===== config.mk =====
export PLATFORM = ihp-sg13g2
export DESIGN_NAME = rf_write_arbiter_flat
export DESIGN_NICKNAME = d
export VERILOG_FILES = /design/src/rtl/rf_write_arbiter_if.sv /design/src/rtl/rf_write_arbiter.sv /design/src/flat_wrapper.sv
export SDC_FILE = /design/constraint.sdc
export NUM_CORES = 1
export LEC_CHECK = 0
export BUFFER_PORTS_ARGS = -buffer_cell sg13g2_buf_2
export CAP_MARGIN = 20
export CORE_ASPECT_RATIO = 2
export CORE_MARGIN = 20
export CORE_UTILIZATION = 55
export CTS_BUF_LIST = sg13g2_buf_8
export DETAILED_ROUTE_END_ITERATION = 8
export PLACE_DENSITY = 0.84
export RECOVER_POWER = 25
export SLEW_MARGIN = 5
export SYNTH_ARGS = -nofsm -noshare
export SYNTH_HDL_FRONTEND = slang
export SYNTH_SLANG_ARGS = --single-unit

===== constraint.sdc =====
create_clock -name clk -period 1.2 [get_ports clk]
set_input_delay 0.12 -clock clk [delete_from_list [all_inputs] [get_ports clk]]
set_output_delay 0.12 -clock clk [all_outputs]
set_load 0.03 [all_outputs]

===== src/rtl/rf_write_arbiter_if.sv =====
`default_nettype none
// ============================================================================
//  Module      : rf_write_arbiter_if
//  Description : Bundle of the three write requesters (ALU, load return, IN
//                port) and the register-file write port of rf_write_arbiter.
//  Revision    : 1.0 - initial release
// ============================================================================
interface rf_write_arbiter_if #(
    parameter int DATA_W = 32
);
    logic              alu_we;
    logic [4:0]        alu_rd;
    logic [DATA_W-1:0] alu_data;
    logic              alu_stall;

    logic              mem_valid;
    logic [4:0]        mem_rd;
    logic [DATA_W-1:0] mem_data;
    logic              mem_ready;

    logic              io_valid;
    logic [4:0]        io_rd;
    logic [DATA_W-1:0] io_data;
    logic              io_ready;

    logic              rf_we;
    logic [4:0]        rf_waddr;
    logic [DATA_W-1:0] rf_wdata;

    // Requester / register-file side
    modport master (
        output alu_we, alu_rd, alu_data, mem_valid, mem_rd, mem_data,
               io_valid, io_rd, io_data,
        input  alu_stall, mem_ready, io_ready, rf_we, rf_waddr, rf_wdata
    );

    // Arbiter side
    modport slave (
        input  alu_we, alu_rd, alu_data, mem_valid, mem_rd, mem_data,
               io_valid, io_rd, io_data,
        output alu_stall, mem_ready, io_ready, rf_we, rf_waddr, rf_wdata
    );
endinterface
`default_nettype wire


===== src/rtl/rf_write_arbiter.sv =====
`default_nettype none
// ============================================================================
//  Module      : rf_write_arbiter
//  Description : Arbitrates a single register-file write port between the
//                unbuffered ALU and one-entry buffers for load returns and
//                IN-port data. Buffered requests that wait too long override
//                the ALU, which then stalls.
//  Revision    : 1.0 - initial release
// ============================================================================
module rf_write_arbiter #(
    parameter int DATA_W       = 32,
    parameter int STARVE_LIMIT = 4
) (
    input  wire logic        clk,
    input  wire logic        reset,
    rf_write_arbiter_if.slave bus
);

    localparam logic [2:0] c_STARVE = 3'(STARVE_LIMIT);

    logic              r_mem_full;
    logic [4:0]        r_mem_rd;
    logic [DATA_W-1:0] r_mem_data;
    logic [2:0]        r_mem_wait;

    logic              r_io_full;
    logic [4:0]        r_io_rd;
    logic [DATA_W-1:0] r_io_data;
    logic [2:0]        r_io_wait;

    logic              r_rf_we;
    logic [4:0]        r_rf_waddr;
    logic [DATA_W-1:0] r_rf_wdata;

    logic              w_mem_starve;
    logic              w_io_starve;
    logic              w_gnt_mem;
    logic              w_gnt_io;
    logic              w_gnt_alu;
    logic              w_any_gnt;
    logic [4:0]        w_gnt_rd;
    logic [DATA_W-1:0] w_gnt_data;
    logic              w_mem_accept;
    logic              w_io_accept;

    // Fixed-priority grant; nothing is granted while reset is held
    always_comb begin
        w_mem_starve = r_mem_full && (r_mem_wait >= c_STARVE);
        w_io_starve  = r_io_full  && (r_io_wait  >= c_STARVE);
        w_gnt_mem    = 1'b0;
        w_gnt_io     = 1'b0;
        w_gnt_alu    = 1'b0;
        w_gnt_rd     = 5'd0;
        w_gnt_data   = '0;
        if (!reset) begin
            if (w_mem_starve)      w_gnt_mem = 1'b1;
            else if (w_io_starve)  w_gnt_io  = 1'b1;
            else if (bus.alu_we)   w_gnt_alu = 1'b1;
            else if (r_mem_full)   w_gnt_mem = 1'b1;
            else if (r_io_full)    w_gnt_io  = 1'b1;
        end
        if (w_gnt_mem) begin
            w_gnt_rd   = r_mem_rd;
            w_gnt_data = r_mem_data;
        end else if (w_gnt_io) begin
            w_gnt_rd   = r_io_rd;
            w_gnt_data = r_io_data;
        end else if (w_gnt_alu) begin
            w_gnt_rd   = bus.alu_rd;
            w_gnt_data = bus.alu_data;
        end
        w_any_gnt    = w_gnt_mem | w_gnt_io | w_gnt_alu;
        w_mem_accept = bus.mem_valid && !r_mem_full && !reset;
        w_io_accept  = bus.io_valid  && !r_io_full  && !reset;
    end

    // Ready only when empty; a freed buffer reopens the following cycle
    assign bus.mem_ready = !r_mem_full && !reset;
    assign bus.io_ready  = !r_io_full  && !reset;
    assign bus.alu_stall = bus.alu_we && !reset && (w_mem_starve || w_io_starve);
    assign bus.rf_we     = r_rf_we;
    assign bus.rf_waddr  = r_rf_waddr;
    assign bus.rf_wdata  = r_rf_wdata;

    // Load-return buffer: capture, age while passed over, release on grant
    always_ff @(posedge clk) begin
        if (reset) begin
            r_mem_full <= 1'b0;
            r_mem_wait <= 3'd0;
            r_mem_rd   <= 5'd0;
            r_mem_data <= '0;
        end else if (w_gnt_mem) begin
            r_mem_full <= 1'b0;
        end else if (r_mem_full) begin
            if (r_mem_wait < c_STARVE) r_mem_wait <= r_mem_wait + 3'd1;
        end else if (w_mem_accept) begin
            r_mem_full <= 1'b1;
            r_mem_wait <= 3'd0;
            r_mem_rd   <= bus.mem_rd;
            r_mem_data <= bus.mem_data;
        end
    end

    // IN-port buffer: same behaviour as the load-return buffer
    always_ff @(posedge clk) begin
        if (reset) begin
            r_io_full <= 1'b0;
            r_io_wait <= 3'd0;
            r_io_rd   <= 5'd0;
            r_io_data <= '0;
        end else if (w_gnt_io) begin
            r_io_full <= 1'b0;
        end else if (r_io_full) begin
            if (r_io_wait < c_STARVE) r_io_wait <= r_io_wait + 3'd1;
        end else if (w_io_accept) begin
            r_io_full <= 1'b1;
            r_io_wait <= 3'd0;
            r_io_rd   <= bus.io_rd;
            r_io_data <= bus.io_data;
        end
    end

    // Register the granted write; r0 writes are consumed but not enabled
    always_ff @(posedge clk) begin
        if (reset) begin
            r_rf_we    <= 1'b0;
            r_rf_waddr <= 5'd0;
            r_rf_wdata <= '0;
        end else if (w_any_gnt) begin
            r_rf_we    <= (w_gnt_rd != 5'd0);
            r_rf_waddr <= w_gnt_rd;
            r_rf_wdata <= w_gnt_data;
        end else begin
            r_rf_we    <= 1'b0;
        end
    end

endmodule
`default_nettype wire


===== src/flat_wrapper.sv =====
// flat-port wrapper written by rule: the top's interface ports become plain ports
module rf_write_arbiter_flat 
#(
    parameter int DATA_W       = 32,
    parameter int STARVE_LIMIT = 4
)
  (clk, reset, bus_alu_we, bus_alu_rd, bus_alu_data, bus_mem_valid, bus_mem_rd, bus_mem_data, bus_io_valid, bus_io_rd, bus_io_data, bus_alu_stall, bus_mem_ready, bus_io_ready, bus_rf_we, bus_rf_waddr, bus_rf_wdata);
  rf_write_arbiter_if #(.DATA_W(DATA_W)) bus_i ();
  input  wire logic clk;
  input  wire logic reset;
  input wire logic [$bits(bus_i.alu_we)-1:0] bus_alu_we;
  input wire logic [$bits(bus_i.alu_rd)-1:0] bus_alu_rd;
  input wire logic [$bits(bus_i.alu_data)-1:0] bus_alu_data;
  input wire logic [$bits(bus_i.mem_valid)-1:0] bus_mem_valid;
  input wire logic [$bits(bus_i.mem_rd)-1:0] bus_mem_rd;
  input wire logic [$bits(bus_i.mem_data)-1:0] bus_mem_data;
  input wire logic [$bits(bus_i.io_valid)-1:0] bus_io_valid;
  input wire logic [$bits(bus_i.io_rd)-1:0] bus_io_rd;
  input wire logic [$bits(bus_i.io_data)-1:0] bus_io_data;
  output wire logic [$bits(bus_i.alu_stall)-1:0] bus_alu_stall;
  output wire logic [$bits(bus_i.mem_ready)-1:0] bus_mem_ready;
  output wire logic [$bits(bus_i.io_ready)-1:0] bus_io_ready;
  output wire logic [$bits(bus_i.rf_we)-1:0] bus_rf_we;
  output wire logic [$bits(bus_i.rf_waddr)-1:0] bus_rf_waddr;
  output wire logic [$bits(bus_i.rf_wdata)-1:0] bus_rf_wdata;
  assign bus_i.alu_we = bus_alu_we;
  assign bus_i.alu_rd = bus_alu_rd;
  assign bus_i.alu_data = bus_alu_data;
  assign bus_i.mem_valid = bus_mem_valid;
  assign bus_i.mem_rd = bus_mem_rd;
  assign bus_i.mem_data = bus_mem_data;
  assign bus_i.io_valid = bus_io_valid;
  assign bus_i.io_rd = bus_io_rd;
  assign bus_i.io_data = bus_io_data;
  assign bus_alu_stall = bus_i.alu_stall;
  assign bus_mem_ready = bus_i.mem_ready;
  assign bus_io_ready = bus_i.io_ready;
  assign bus_rf_we = bus_i.rf_we;
  assign bus_rf_waddr = bus_i.rf_waddr;
  assign bus_rf_wdata = bus_i.rf_wdata;
  rf_write_arbiter #(.DATA_W(DATA_W), .STARVE_LIMIT(STARVE_LIMIT)) u_core (.clk(clk), .reset(reset), .bus(bus_i));
endmodule

# == Word-level counts from Yosys, hierarchy flattened ==
# Cells that the tools add are included.
# totals
register_bits,120
elab_cells,81
input_bits,116
output_inout_bits,41
# classes
eq_ne,2
n_bitwise,7
mux,31
n_lt_le_gt_ge,4
reduce_logical,24
add_sub_neg,2
# op_table
operator,count
32-bit 2-to-1 mux,3
1-bit 2-to-1 mux,19
3-bit 2-to-1 mux,6
5-bit 2-to-1 mux,3
3-bit AND reduction,4
1-bit logical AND,10
"3-bit by 1-bit adder with 3-bit output, second input constant",2
"3-bit greater-or-equal comparator, second input constant",2
"3-bit less-than comparator, second input constant",2
2-bit OR reduction,3
1-bit NOT,5
5-bit nonzero test,1
"2-bit inequality test, second input constant",2
2-bit nonzero test,2
1-bit zero test,3
1-bit bitwise OR,2
1-bit logical OR,1

# == Depth between registers and ports, before layout ==
# Gate-level depths: netlist of the first run.
# depth
word_depth,10
ltp_mapped,8
ltp_nobuf,5

# == Least setup slack after synthesis of the first run ==
# Ideal clock, no wire load.
# synth_timing
path_type,reg-to-reg
startpoint,register u_core.r_io_full
endpoint,register u_core.r_io_rd[2]
t_required_ns,1.073
t_arrival_ns,0.994
path_slack_ns,0.078
path_stages_with_launch,9
path_cell_list,dfrbpq_1 buf_16 nor2_1 and2_1 buf_2 buf_8 buf_8 nand2_1 o21ai_1
# synth_via
elab_chain_len,8
word_cells_on_any_way,13
# synth_rtl
item,line_no,text
from (decl),rf_write_arbiter.sv:26,logic r_io_full;
from (signal assigned),rf_write_arbiter.sv:107,r_io_full <= 1'b0;
from (signal assigned),rf_write_arbiter.sv:112,r_io_full <= 1'b0;
from (signal assigned),rf_write_arbiter.sv:116,r_io_full <= 1'b1;
1-bit 2-to-1 mux,rf_write_arbiter.sv:60,else if (r_io_full) w_gnt_io = 1'b1;
1-bit 2-to-1 mux,rf_write_arbiter.sv:59,else if (r_mem_full) w_gnt_mem = 1'b1;
1-bit 2-to-1 mux,rf_write_arbiter.sv:58,else if (bus.alu_we) w_gnt_alu = 1'b1;
1-bit 2-to-1 mux,rf_write_arbiter.sv:57,else if (w_io_starve) w_gnt_io = 1'b1;
1-bit 2-to-1 mux,rf_write_arbiter.sv:56,if (w_mem_starve) w_gnt_mem = 1'b1;
1-bit 2-to-1 mux,rf_write_arbiter.sv:55,if (!reset) begin
1-bit NOT (no line),-,
3-bit AND reduction (no line) (*),-,
to (signal assigned),rf_write_arbiter.sv:118,r_io_rd <= bus.io_rd;
to (decl),rf_write_arbiter.sv:27,logic [4:0] r_io_rd;
# Every way passes the cells marked *; elsewhere a longest branch is shown, timed or not.
# A chain may end at the register's enable or synchronous reset.

# == Worst setup path in the final report of the first run ==
# layout_timing
startpoint,register u_core.r_mem_full
endpoint,register u_core.r_rf_wdata[28] (netlist: u_core.bus.rf_wdata[28])
# layout_via
elab_chain_len,7
word_cells_on_any_way,18
# layout_rtl
item,line_no,text
from (decl),rf_write_arbiter.sv:21,logic r_mem_full;
from (signal assigned),rf_write_arbiter.sv:88,r_mem_full <= 1'b0;
from (signal assigned),rf_write_arbiter.sv:93,r_mem_full <= 1'b0;
from (signal assigned),rf_write_arbiter.sv:97,r_mem_full <= 1'b1;
1-bit 2-to-1 mux,rf_write_arbiter.sv:59,
1-bit 2-to-1 mux,rf_write_arbiter.sv:58,
1-bit 2-to-1 mux,rf_write_arbiter.sv:57,
1-bit 2-to-1 mux,rf_write_arbiter.sv:56,
1-bit 2-to-1 mux,rf_write_arbiter.sv:55,
32-bit 2-to-1 mux / 1-bit bitwise OR (equally long branches),"rf_write_arbiter.sv:65, rf_write_arbiter.sv:72",
32-bit 2-to-1 mux / 1-bit bitwise OR (equally long branches),"rf_write_arbiter.sv:62, rf_write_arbiter.sv:72",
to (signal assigned),rf_write_arbiter.sv:132,r_rf_wdata <= w_gnt_data;
to (decl),rf_write_arbiter.sv:33,logic [DATA_W-1:0] r_rf_wdata;
# Several ways; a longest one is shown, not always the timed one.

==> results of run 1 <==
[cells in the mapped netlist, drive strengths merged (2+ instances only)]
master	count	area [um^2]
a21oi	43	390
a221oi	37	537
a22oi	35	380
and2	6	56.2
buf	53	842
dfrbpq	120	5880
inv	37	207
mux2	4	72.6
nand2	146	1060
nand2b	2	18.1
nor2	11	83.5
nor2b	11	99.8
nor3	6	54.4
o21ai	78	708
xnor2	2	29.0
[cell usage in the layout, fill, tap and decap left out, types with 12 or more instances in the layout]
| master | count |
|---|---|
| sg13g2_a221oi_1 | 37 |
| sg13g2_tiehi | 120 |
| sg13g2_a21oi_1 | 43 |
| sg13g2_buf_1 | 68 |
| sg13g2_nand2_1 | 145 |
| sg13g2_dlygate4sd3_1 | 68 |
| sg13g2_buf_8 | 61 |
| sg13g2_buf_4 | 12 |
| sg13g2_o21ai_1 | 78 |
| sg13g2_dfrbpq_1 | 116 |
| sg13g2_inv_1 | 44 |
| sg13g2_buf_2 | 170 |
| sg13g2_a22oi_1 | 35 |
[flip-flops by register name (all words and copies together) (netlist names)]
register and flops:
u_core.bus.rf_wdata 32, u_core.r_io_rd 5, u_core.r_mem_full 1, u_core.r_mem_data 32, u_core.r_mem_rd 5, u_core.bus.rf_waddr 5, u_core.r_mem_wait 3, u_core.r_io_wait 3
u_core.r_io_data 32, u_core.r_io_full 1, u_core.bus.rf_we 1
[routing by layer]
metal | GRT usage, % | vias to the layer above
Metal3 | 14.6 | 283
Metal5 | 0 | -
Metal4 | 0.511 | 0
Metal1 | - | 2958
Metal2 | 32.9 | 2731
[power by group through the flow]
stage	combinational (mW)	clock, mW	sequential (mW)
2_1_floorplan	0.486	0	5.96
3_3_place_gp	0.842	0	5.89
3_5_place_dp	0.874	0	5.90
4_1_cts	1.02	4.40	5.86
5_1_grt	1.19	4.60	5.89
6_report	1.10	4.39	5.87
[worst max path at each step]
stage                                 start                 endpoint  cells after the start
after floorplan            u_core.r_io_full        u_core.r_io_rd[2]                      8
after global placement    u_core.r_mem_full   u_core.bus.rf_wdata[3]                      6
after detailed placement  u_core.r_mem_full  u_core.bus.rf_wdata[18]                      6
after CTS                 u_core.r_mem_full  u_core.bus.rf_wdata[18]                      6
after global routing      u_core.r_mem_full  u_core.bus.rf_wdata[28]                      6
final                     u_core.r_mem_full  u_core.bus.rf_wdata[28]                      6
[area by class of cell]
cell class,count,area (um^2)
Sequential cell,120,5890
Timing Repair Buffer,330,3600
Multi-Input combinational cell,387,3580
Fill cell,632,3070
Clock buffer,49,1160
Tie cell,120,871
Inverter,37,207
Clock inverter,8,43.5
[cell families after synthesis]
family / share of synthesized area (%)
simple gates: 13.8
compound gates: 19.2
other cells: 0.0691
xor+xnor: 0.276
mux: 0.691
flops: 56.0
buf+inv: 9.98
[timing repair]
| action | in CTS | in global routing |
|---|---|---|
| setup buffers | 1 | 15 |
| hold buffers | 66 | 2 |
| pin swaps | 0 | 8 |
| setup endpoints to repair | 16 | 63 |
| gates resized for setup | 8 | 26 |
| endpoints found under the hold margin | 66 | 2 |
==> summary.md, run 1 <==
| Metric | Value |
|---|---|
| Switching share of total power | `18.3%` |
| Total Nets Final | `1161` |
| Clock Skews | `6.15 ps` |
| Count of mapped cells out of synthesis | `598` |
| DP Area | `0.0128 mm^2` |
| Clock-pin slew reported for the worst setup and hold paths after clock tree synthesis | `20 ps` |
| Final worst hold slack | `18.0 ps` |
| P per Cell Area | `740 mW/mm^2` |
| Count of different cell masters after synthesis | `30` |
| Setup violations, final | `1` |
| Inserted Clock Buffers | `49` |
| Worst hold path endpoint | `u_core.r_mem_rd[4]` |
| Sequential power share | `51.7%` |
| Highest achievable clock rate | `833 MHz` |
| Total grt overflow | `0` |
| Count of inserted tapcells | `0` |
| TritonCTS clock tree | `built` |
| Static leakage power | `334 nW` |
| Maximum buffer depth of the clock tree | `3` |
| Cell family contributing the most delay on the critical path | `compound AO/OA/AOI/OAI gates` |
| P_int | `9.28 mW` |
| Path class of the lowest-slack min-delay path | `input pin to register` |
| Number of design rule violations left after detail routing | `0` |
| Sequential share of the synthesized area | `56.0%` |
| Final Max Tran Viols | `0` |
| Period Utilization, post-route | `100%` |
| Unrepaired setup endpoints after global routing | `yes` |
| I/O Buffers | `156` |
| DR iter-0 viols | `430` |
| Status | `complete, but fails checks` |
| Post-Route Setup TNS | `-1.10 ps` |
| # IOs | `157` |
| Sum of net half-perimeters after detailed placement | `19600 um` |
| CP cell instances | `or2_1, o21ai_1, buf_4, buf_4, a21oi_1, a221oi_1` |
| Final critical-path required period | `1200 ps` |
| Die outline area | `0.0324 mm^2` |
| Cells on worst reg2reg path | `6` |
| Post-route standard cell area excluding fillers | `0.0153 mm^2` |
| Number of optimization iterations in the first detailed-route pass | `4` |
| Number of nets with antenna violations after routing | `0` |
| Drt via density | `5.68` |
| CP Buf/Inv Count | `2` |
| Chip Height | `235 um` |
| Fraction of final layout cells with drive strength greater than 1 | `24.3%` |
| Total detailed-routing wirelength | `27400 um` |
| Post-synthesis to final-layout area growth | `46.1%` |
| Final instance count without filler cells | `1051` |
| Flip-flop and latch count after synthesis | `120` |
| TritonCTS Sinks | `120` |
| Comb power frac | `9.7%` |
| DP Worst Slack | `-44.8 ps` |
| Metal4 Wirelength | `1760 um` |
| Via count of the first global-routing pass | `5753` |
| Origin of the worst min-delay path | `bus_mem_rd[4]` |
| N_diodes | `0` |
| Routed length on Metal2 | `15500 um` |
| Wire length of the first global-routing pass | `40400 um` |
| Element type at the critical path end | `register` |
| Largest incremental delay on the critical path | `220 ps` |
| H-tree levels | `5` |
| R2r endpoint | `u_core.bus.rf_wdata[28]` |
| Count of cells along the worst hold path | `2` |
| Worst path most repeated cell | `sg13g2_buf_4` |
| Worst Tran Pin Value | `251 ps` |
| Arr. time, crit path | `1350 ps` |
| Max-fanout violation count | `1` |
| Wire per inst | `26.1 um` |
| Summed instance area of the synthesized netlist | `0.0105 mm^2` |
| Die width | `138 um` |
| Slack of the worst reg-to-reg path | `-1 ps` |
| Beginning of the worst register-to-register path | `u_core.r_mem_full` |
| Max-cap violations | `0` |
| Yosys warning total | `1` |
| Maximum VDD drop | `10000 uV` |
| Clock latency on the worst-skew pair | `300 ps` |
| Final core utilization | `83.3%` |
| Clk pwr share | `38.7%` |
| Initial antenna violation count | `0` |
| Worst setup SP type | `register` |
| Initial core utilization | `57.0%` |
| Worst Path Class, Setup | `register to register` |
| Largest net degree at the start of global routing | `17` |
| Total power consumption of the routed design | `11.4 mW` |
| Hold violation total from the final report | `0` |
| Placed Instances | `911` |
| Final WS setup | `-1.10 ps` |
| Failing checks | `max-fanout violations, negative setup slack` |
| Data required time at the worst endpoint | `1350 ps` |
| Worst rel slew slack | `90.0%` |
| Syn avg cell area | `17.6 um^2` |
| GPL Wtd Cong | `0.607` |
| Cell at the root of the clock tree | `sg13g2_buf_8` |
| Core Box Area | `0.0184 mm^2` |
| Number of cell rows | `50` |
| All-layer global routing usage | `11.4%` |
| Peak fanout along the critical path | `8` |
| Highest routing layer actually used | `Metal4` |
| Count of vias placed by the detailed router | `5972` |
| Most frequently used flop master after synthesis | `sg13g2_dfrbpq_1` |
| Cell with the largest stage delay on the worst path | `sg13g2_dfrbpq_2` |
| Net switching power figure | `2.08 mW` |
| Detail Route Metal3 WL | `10200 um` |
Note: power is estimated with default switching activity, not from simulation.
==> inputs of run 2 (changes only) <==
Settings changed: CORE_UTILIZATION 55 to 46, PLACE_DENSITY 0.84 to 0.72.
==> run 2 against run 1 <==
  * Clock skew hardly changed
  * Core utilization is 14 points lower
  * The flow finishes with violations (max-fanout violations)
  * Critical endpoint is now u_core.bus.rf_waddr[4]
  * First-iteration DRC count shrank 20%
==> summary.md, run 2 (same netlist as run 1, synthesis figures left out) <==
| Metric | Value |
|---|---|
| Total detailed-routing wirelength | `26800 um (-2.4%)` |
| Hold violation total from the final report | `0 (unchanged)` |
| Inserted Clock Buffers | `49 (unchanged)` |
| Via count of the first global-routing pass | `5876 (+2.1%)` |
| Worst Tran Pin Value | `228 ps (-22.8 ps)` |
| Clock-pin slew reported for the worst setup and hold paths after clock tree synthesis | `20 ps (about the same)` |
| Slack of the worst reg-to-reg path | `20 ps (+30 ps)` |
| P per Cell Area | `742 mW/mm^2 (+0.18%)` |
| Failing checks | `max-fanout violations` |
| Switching share of total power | `18.4% (+0.041 points)` |
| N_diodes | `0 (unchanged)` |
| Post-synthesis to final-layout area growth | `45.6%` |
| Count of inserted tapcells | `0 (unchanged)` |
| Final Max Tran Viols | `0 (unchanged)` |
| Number of fillers in the final layout | `1044 (+65%)` |
| Total Nets Final | `1163 (+0.17%)` |
| Worst rel slew slack | `90.9% (+0.91 points)` |
| Total power consumption of the routed design | `11.3 mW (-0.18%)` |
| Area taken by flip-flops and latches | `0.00589 mm^2 (unchanged)` |
| Comb power frac | `9.4% (-0.3 points)` |
| Initial core utilization | `47.4% (-9.6 points)` |
| Number of optimization iterations in the first detailed-route pass | `4 (unchanged)` |
| Placed Instances | `915 (+0.44%)` |
| Chip Height | `254 um (+7.8%)` |
| Number of cell rows | `55 (+10%)` |
| Static leakage power | `548 nW (+64%)` |
| TritonCTS Sinks | `120 (unchanged)` |
| Sum of net half-perimeters after detailed placement | `20500 um (+4.8%)` |
| Worst Path Class, Setup | `register to register` |
| Peak fanout along the critical path | `7 (-1)` |
| Initial antenna violation count | `0 (unchanged)` |
| Die width | `147 um (+6.6%)` |
| Clock Skews | `6.59 ps (+0.439 ps)` |
| Clk pwr share | `38.9% (+0.2 points)` |
| Setup violations, final | `0 (-1)` |
| Max-fanout violation count | `1 (unchanged)` |
| Fraction of final layout cells with drive strength greater than 1 | `21.4% (-2.9 points)` |
| # IOs | `157 (unchanged)` |
| Final core utilization | `69.0% (-14 points)` |
| P_int | `9.26 mW (-0.23%)` |
| GPL Wtd Cong | `0.583 (-3.9%)` |
| Element type at the critical path end | `register` |
| Final critical-path required period | `1180 ps (-26.0 ps)` |
| Core Box Area | `0.0222 mm^2 (+20%)` |
| Multi-input gate area in the final layout | `0.00357 mm^2 (-0.20%)` |
| DR iter-0 viols | `343 (-20%)` |
| Highest achievable clock rate | `851 MHz (+2.2%)` |
| Most common library cell in the layout ignoring fill and taps | `sg13g2_nand2_1` |
| Number of design rule violations left after detail routing | `0 (unchanged)` |
| Number of nets with antenna violations after routing | `0 (unchanged)` |
| Sequential power share | `51.7% (about the same)` |
| Status | `complete, but fails checks` |
| TritonCTS clock tree | `built` |
| Cell at the root of the clock tree | `sg13g2_buf_8` |
| Total grt overflow | `0 (unchanged)` |
| Path class of the lowest-slack min-delay path | `input pin to register` |
| Net switching power figure | `2.08 mW (about the same)` |
| H-tree levels | `5 (unchanged)` |
| Period Utilization, post-route | `97.9% (-2.2 points)` |
| Drt via density | `5.54 (-2.5%)` |
| Maximum VDD drop | `19300 uV (+92%)` |
| Wire length of the first global-routing pass | `40800 um (+0.91%)` |
| Clock latency on the worst-skew pair | `300 ps (about the same)` |
| Final instance count without filler cells | `1053 (+0.19%)` |
| Wire per inst | `25.4 um (-2.6%)` |
| Arr. time, crit path | `1320 ps (-30 ps)` |
| Worst setup SP type | `register` |
| Data required time at the worst endpoint | `1350 ps (about the same)` |
| Largest net degree at the start of global routing | `17 (unchanged)` |
| Commonest cells after routing, fill and taps aside | `sg13g2_nand2_1, sg13g2_buf_2, sg13g2_tiehi` |
| Max-cap violations | `0 (unchanged)` |
| I/O Buffers | `156 (unchanged)` |
| Count of vias placed by the detailed router | `5836 (-2.3%)` |
| Die outline area | `0.0373 mm^2 (+15%)` |
| Maximum buffer depth of the clock tree | `3 (unchanged)` |
| All-layer global routing usage | `9.83% (-1.6 points)` |
run 2: cell types whose count changed in the layout (fill, tap and decap cells not counted):
cell / before / now
sg13g2_nor2b_2: 1 / 0
sg13g2_nor2_1: 9 / 10
sg13g2_nor2b_1: 10 / 11
sg13g2_buf_8: 61 / 60
sg13g2_buf_1: 68 / 97
sg13g2_dlygate4sd3_1: 68 / 69
sg13g2_buf_2: 170 / 144
sg13g2_nor2_2: 2 / 1
sg13g2_buf_4: 12 / 11
run 2: power groups by stage:
stage                     clock network [mW]  logic [mW]  registers (mW)
final                                   4.42        1.06            5.86
after global routing                    4.64        1.16            5.88
after CTS                               4.43        1.04            5.86
after detailed placement                   0       0.898            5.90
after global placement                     0       0.868            5.89
after floorplan                            0       0.486            5.96
run 2: final timing paths:
check                  startpoint                     end  cells past startpoint
max             u_core.r_mem_full  u_core.bus.rf_waddr[4]                      7
min               bus_mem_data[0]    u_core.r_mem_data[0]                      3
max reg2reg     u_core.r_mem_full  u_core.bus.rf_waddr[4]                      7
min reg2reg  u_core.r_io_data[17]    u_core.r_io_data[17]                      2
run 2: critical path, cell delays in order, from the launching register on:
cell and delay (ps):
sg13g2_dfrbpq_2 210, sg13g2_buf_8 90, sg13g2_nor2_2 70, sg13g2_a22oi_1 120, sg13g2_buf_1 110, sg13g2_nand2b_1 150
sg13g2_nor2b_1 110, sg13g2_a221oi_1 150
run 2: cell type report:
cell class	instances	share of cell area (%)
Clock inverter	8	0.285
Sequential cell	120	38.5
Clock buffer	49	7.56
Multi-Input combinational cell	387	23.4
Timing Repair Buffer	332	23.3
Tie cell	120	5.70
Inverter	37	1.35
run 2: layer usage:
layer	wire [um]	up-vias	GRT usage [%]
Metal1	-	2954	-
Metal2	14500	2642	26.8
Metal3	10800	234	13.7
Metal4	1420	6	0.416
Metal5	26	-	0
run 2: metrics by stage:
stage / setup slack [ps] / setup TNS, ps / hold slack [ps] / area [um^2]
after global routing: -10.3 / -15.7 / 4.86 / 15300
final: 24.9 / 0 / 17.3 / 15300
after detailed placement: -35.2 / -158 / 283 / 12900
after global placement: 9.57 / 0 / 279 / 12900
after floorplan: 78.4 / 0 / 216 / 11400
after CTS: -7.86 / -8.47 / 2.48 / 15200
run 2: repair_timing:
item | 4_1_cts | 5_1_grt
gates resized for setup | 3 | 23
hold buffers | 66 | 3
setup buffers | 2 | 10
setup endpoints to repair | 13 | 49
pin swaps | 2 | 7
endpoints found under the hold margin | 66 | 3
==> inputs of run 3 (changes only) <==
Clock period 1.2 ns to 1.41 ns, I/O delays scaled along.
==> run 3 against run 2 <==
  * The run still ends with max-fanout violations unresolved
  * Combinational power decreased by 23%
  * Largest cell class unchanged
  * Register-to-register slack better by 80 ps
  * Cell count shrank 3.4%
  * Highest routed layer unchanged
  * Non-clock buffer count down 36
  * Maximum frequency down 10%
==> summary.md, run 3 (same netlist as run 1, synthesis figures left out) <==
| Metric | Value |
|---|---|
| Final instance count without filler cells | `1017 (-3.4%)` |
| DP Area | `0.0127 mm^2 (-1.5%)` |
| Number of optimization iterations in the first detailed-route pass | `4 (unchanged)` |
| Number of nets with antenna violations after routing | `0 (unchanged)` |
| Die outline area | `0.0373 mm^2 (unchanged)` |
| Origin of the worst min-delay path | `bus_io_data[23]` |
| Worst path most repeated cell | `sg13g2_buf_1` |
| Commonest cells after routing, fill and taps aside | `sg13g2_nand2_1, sg13g2_buf_2, sg13g2_dfrbpq_1, sg13g2_tiehi, sg13g2_buf_1` |
| Initial core utilization | `47.4% (unchanged)` |
| R2r endpoint | `u_core.bus.rf_wdata[2]` |
| Total detailed-routing wirelength | `25500 um (-4.7%)` |
| TritonCTS clock tree | `built` |
| N_diodes | `0 (unchanged)` |
| Post-Route Setup TNS | `0 ps (unchanged)` |
| Routed length on Metal2 | `13800 um (-5.3%)` |
| Total grt overflow | `0 (unchanged)` |
| Clock latency on the worst-skew pair | `300 ps (about the same)` |
| Final core utilization | `66.0% (-3.1 points)` |
| Chip Height | `254 um (unchanged)` |
| Slack of the worst reg-to-reg path | `100 ps (+80 ps)` |
| Final WS setup | `101 ps (+76.2 ps)` |
| CP Buf/Inv Count | `3 (+1)` |
| Worst Tran Pin Value | `264 ps (+35.6 ps)` |
| Maximum VDD drop | `9450 uV (-51%)` |
| Final Max Tran Viols | `0 (unchanged)` |
| Hold violation total from the final report | `0 (unchanged)` |
| Period Utilization, post-route | `92.8% (-5.1 points)` |
| TritonCTS Sinks | `120 (unchanged)` |
| Cell at the root of the clock tree | `sg13g2_buf_8` |
| Max-cap violations | `0 (unchanged)` |
| Cells on worst reg2reg path | `7 (unchanged)` |
| Unrepaired setup endpoints after global routing | `no` |
| Count of vias placed by the detailed router | `5553 (-4.8%)` |
| Largest incremental delay on the critical path | `250 ps (+40 ps)` |
| Clk pwr share | `39.3% (+0.4 points)` |
| Wire per inst | `25.1 um (-1.4%)` |
| Comb power frac | `8.5% (-0.9 points)` |
| Inserted Clock Buffers | `49 (unchanged)` |
| Sequential power share | `52.2% (+0.5 points)` |
| Data required time at the worst endpoint | `1550 ps (+200 ps)` |
| Post-synthesis to final-layout area growth | `39.1%` |
| Arr. time, crit path | `1450 ps (+130 ps)` |
| P per Cell Area | `654 mW/mm^2 (-12%)` |
| Largest net degree at the start of global routing | `17 (unchanged)` |
| Detail Route Metal3 WL | `10500 um (-2.7%)` |
| Maximum buffer depth of the clock tree | `3 (unchanged)` |
| All-layer global routing usage | `9.38% (-0.44 points)` |
| Final critical-path required period | `1310 ps (+134 ps)` |
| H-tree levels | `5 (unchanged)` |
| Die width | `147 um (unchanged)` |
| I/O Buffers | `156 (unchanged)` |
| Static leakage power | `573 nW (+4.6%)` |
| Beginning of the worst register-to-register path | `u_core.r_mem_full` |
| Highest routing layer actually used | `Metal5` |
| Peak fanout along the critical path | `8 (+1)` |
| Final worst hold slack | `14.8 ps (-2.41 ps)` |
| Worst hold path endpoint | `u_core.r_io_data[23]` |
| Fraction of final layout cells with drive strength greater than 1 | `18.7% (-2.7 points)` |
| DR iter-0 viols | `398 (+16%)` |
| Element type at the critical path end | `register` |
| Cell with the largest stage delay on the worst path | `sg13g2_dfrbpq_1` |
| Worst setup SP type | `register` |
| Cell family contributing the most delay on the critical path | `buffers and inverters` |
| # IOs | `157 (unchanged)` |
| Drt via density | `5.46 (-1.5%)` |
| Net switching power figure | `1.75 mW (-16%)` |
| Worst rel slew slack | `89.5% (-1.4 points)` |
| Worst Path Class, Setup | `register to register` |
| P_int | `7.81 mW (-16%)` |
| CP cell instances | `or2_1, o21ai_1, buf_2, buf_1, buf_1, a21oi_1, a221oi_1` |
| Status | `complete, but fails checks` |
| DP Worst Slack | `25.8 ps (+61.0 ps)` |
| Post-route standard cell area excluding fillers | `0.0146 mm^2 (-4.4%)` |
| Max-fanout violation count | `1 (unchanged)` |
| Path class of the lowest-slack min-delay path | `input pin to register` |
| Number of fillers in the final layout | `1095 (+4.9%)` |
| Setup violations, final | `0 (unchanged)` |
| Number of cell rows | `55 (unchanged)` |
| Total Nets Final | `1127 (-3.1%)` |
| Total power consumption of the routed design | `9.55 mW (-16%)` |
| Via count of the first global-routing pass | `5672 (-3.5%)` |
| Switching share of total power | `18.3% (-0.090 points)` |
| Sum of net half-perimeters after detailed placement | `20200 um (-1.7%)` |
| Highest achievable clock rate | `764 MHz (-10%)` |
| Count of inserted tapcells | `0 (unchanged)` |
| Area taken by flip-flops and latches | `0.00588 mm^2 (-0.12%)` |
| Core Box Area | `0.0222 mm^2 (unchanged)` |
| Failing checks | `max-fanout violations` |
| GPL Wtd Cong | `0.576 (-1.1%)` |
| Number of design rule violations left after detail routing | `0 (unchanged)` |
| Metal4 Wirelength | `1240 um (-13%)` |
| Most common library cell in the layout ignoring fill and taps | `sg13g2_nand2_1` |
| Wire length of the first global-routing pass | `39100 um (-4.3%)` |
| Clock Skews | `7.13 ps (+0.543 ps)` |
| Clock-pin slew reported for the worst setup and hold paths after clock tree synthesis | `20 ps (about the same)` |
| Initial antenna violation count | `0 (unchanged)` |
| Multi-input gate area in the final layout | `0.00357 mm^2 (about the same)` |
| Placed Instances | `909 (-0.66%)` |
| Count of cells along the worst hold path | `3 (unchanged)` |
==> run 3: cell types whose count changed in the layout (fill, tap and decap cells not counted) <==
cell | before | now
sg13g2_buf_1 | 97 | 111
sg13g2_dlygate4sd3_1 | 69 | 49
sg13g2_buf_2 | 144 | 132
sg13g2_dfrbpq_1 | 116 | 120
sg13g2_and2_2 | 2 | 1
sg13g2_buf_8 | 60 | 52
sg13g2_and2_1 | 4 | 5
sg13g2_dfrbpq_2 | 4 | 0
sg13g2_buf_4 | 11 | 1
==> run 3: timing repair <==
action                                  CTS  global route
endpoints found under the hold margin    46             3
setup buffers                             0             2
gates resized for setup                   0             4
hold buffers                             46             3
endpoints found under the setup margin    0            31
==> run 3: final cells by class <==
class,count,area share [%]
tie cells,120,5.96
repair buffers,296,19.8
clock inverters,8,0.298
flip-flops and latches,120,40.2
clock buffers,49,7.91
inverters,37,1.42
multi-input cells,387,24.4
==> run 3: power by group through the flow <==
stage          registers, mW  logic (mW)  clock network [mW]
2_1_floorplan           5.07       0.414                   0
3_3_place_gp            5.02       0.706                   0
3_5_place_dp            5.02       0.729                   0
4_1_cts                 4.99       0.810                3.78
5_1_grt                 5.01       0.891                3.96
6_report                4.99       0.811                3.75
==> run 3: how the worst max path moves through the flow <==
stage                                 start                       to  slack, ps  cells past startpoint
final                     u_core.r_mem_full   u_core.bus.rf_wdata[2]        100                      7
after global routing      u_core.r_mem_full  u_core.bus.rf_wdata[19]          4                      7
after CTS                 u_core.r_mem_full  u_core.bus.rf_wdata[21]         10                      6
after detailed placement  u_core.r_mem_full  u_core.bus.rf_wdata[21]         30                      6
after global placement    u_core.r_mem_full   u_core.bus.rf_wdata[6]         80                      6
after floorplan            u_core.r_io_full        u_core.r_io_rd[2]        290                      8
==> run 3: routing by layer <==
| metal | up-vias | global-route usage [%] |
|---|---|---|
| Metal4 | 2 | 0.661 |
| Metal2 | 2466 | 24.7 |
| Metal3 | 202 | 13.5 |
| Metal1 | 2883 | - |
| Metal5 | - | 0 |
==> run 3: worst reg2reg max path, stage delays in order, from the launching register on <==
cell	delay [ps]
sg13g2_dfrbpq_1	250
sg13g2_or2_1	170
sg13g2_o21ai_1	100
sg13g2_buf_2	110
sg13g2_buf_1	160
sg13g2_buf_1	140
sg13g2_a21oi_1	60
sg13g2_a221oi_1	170
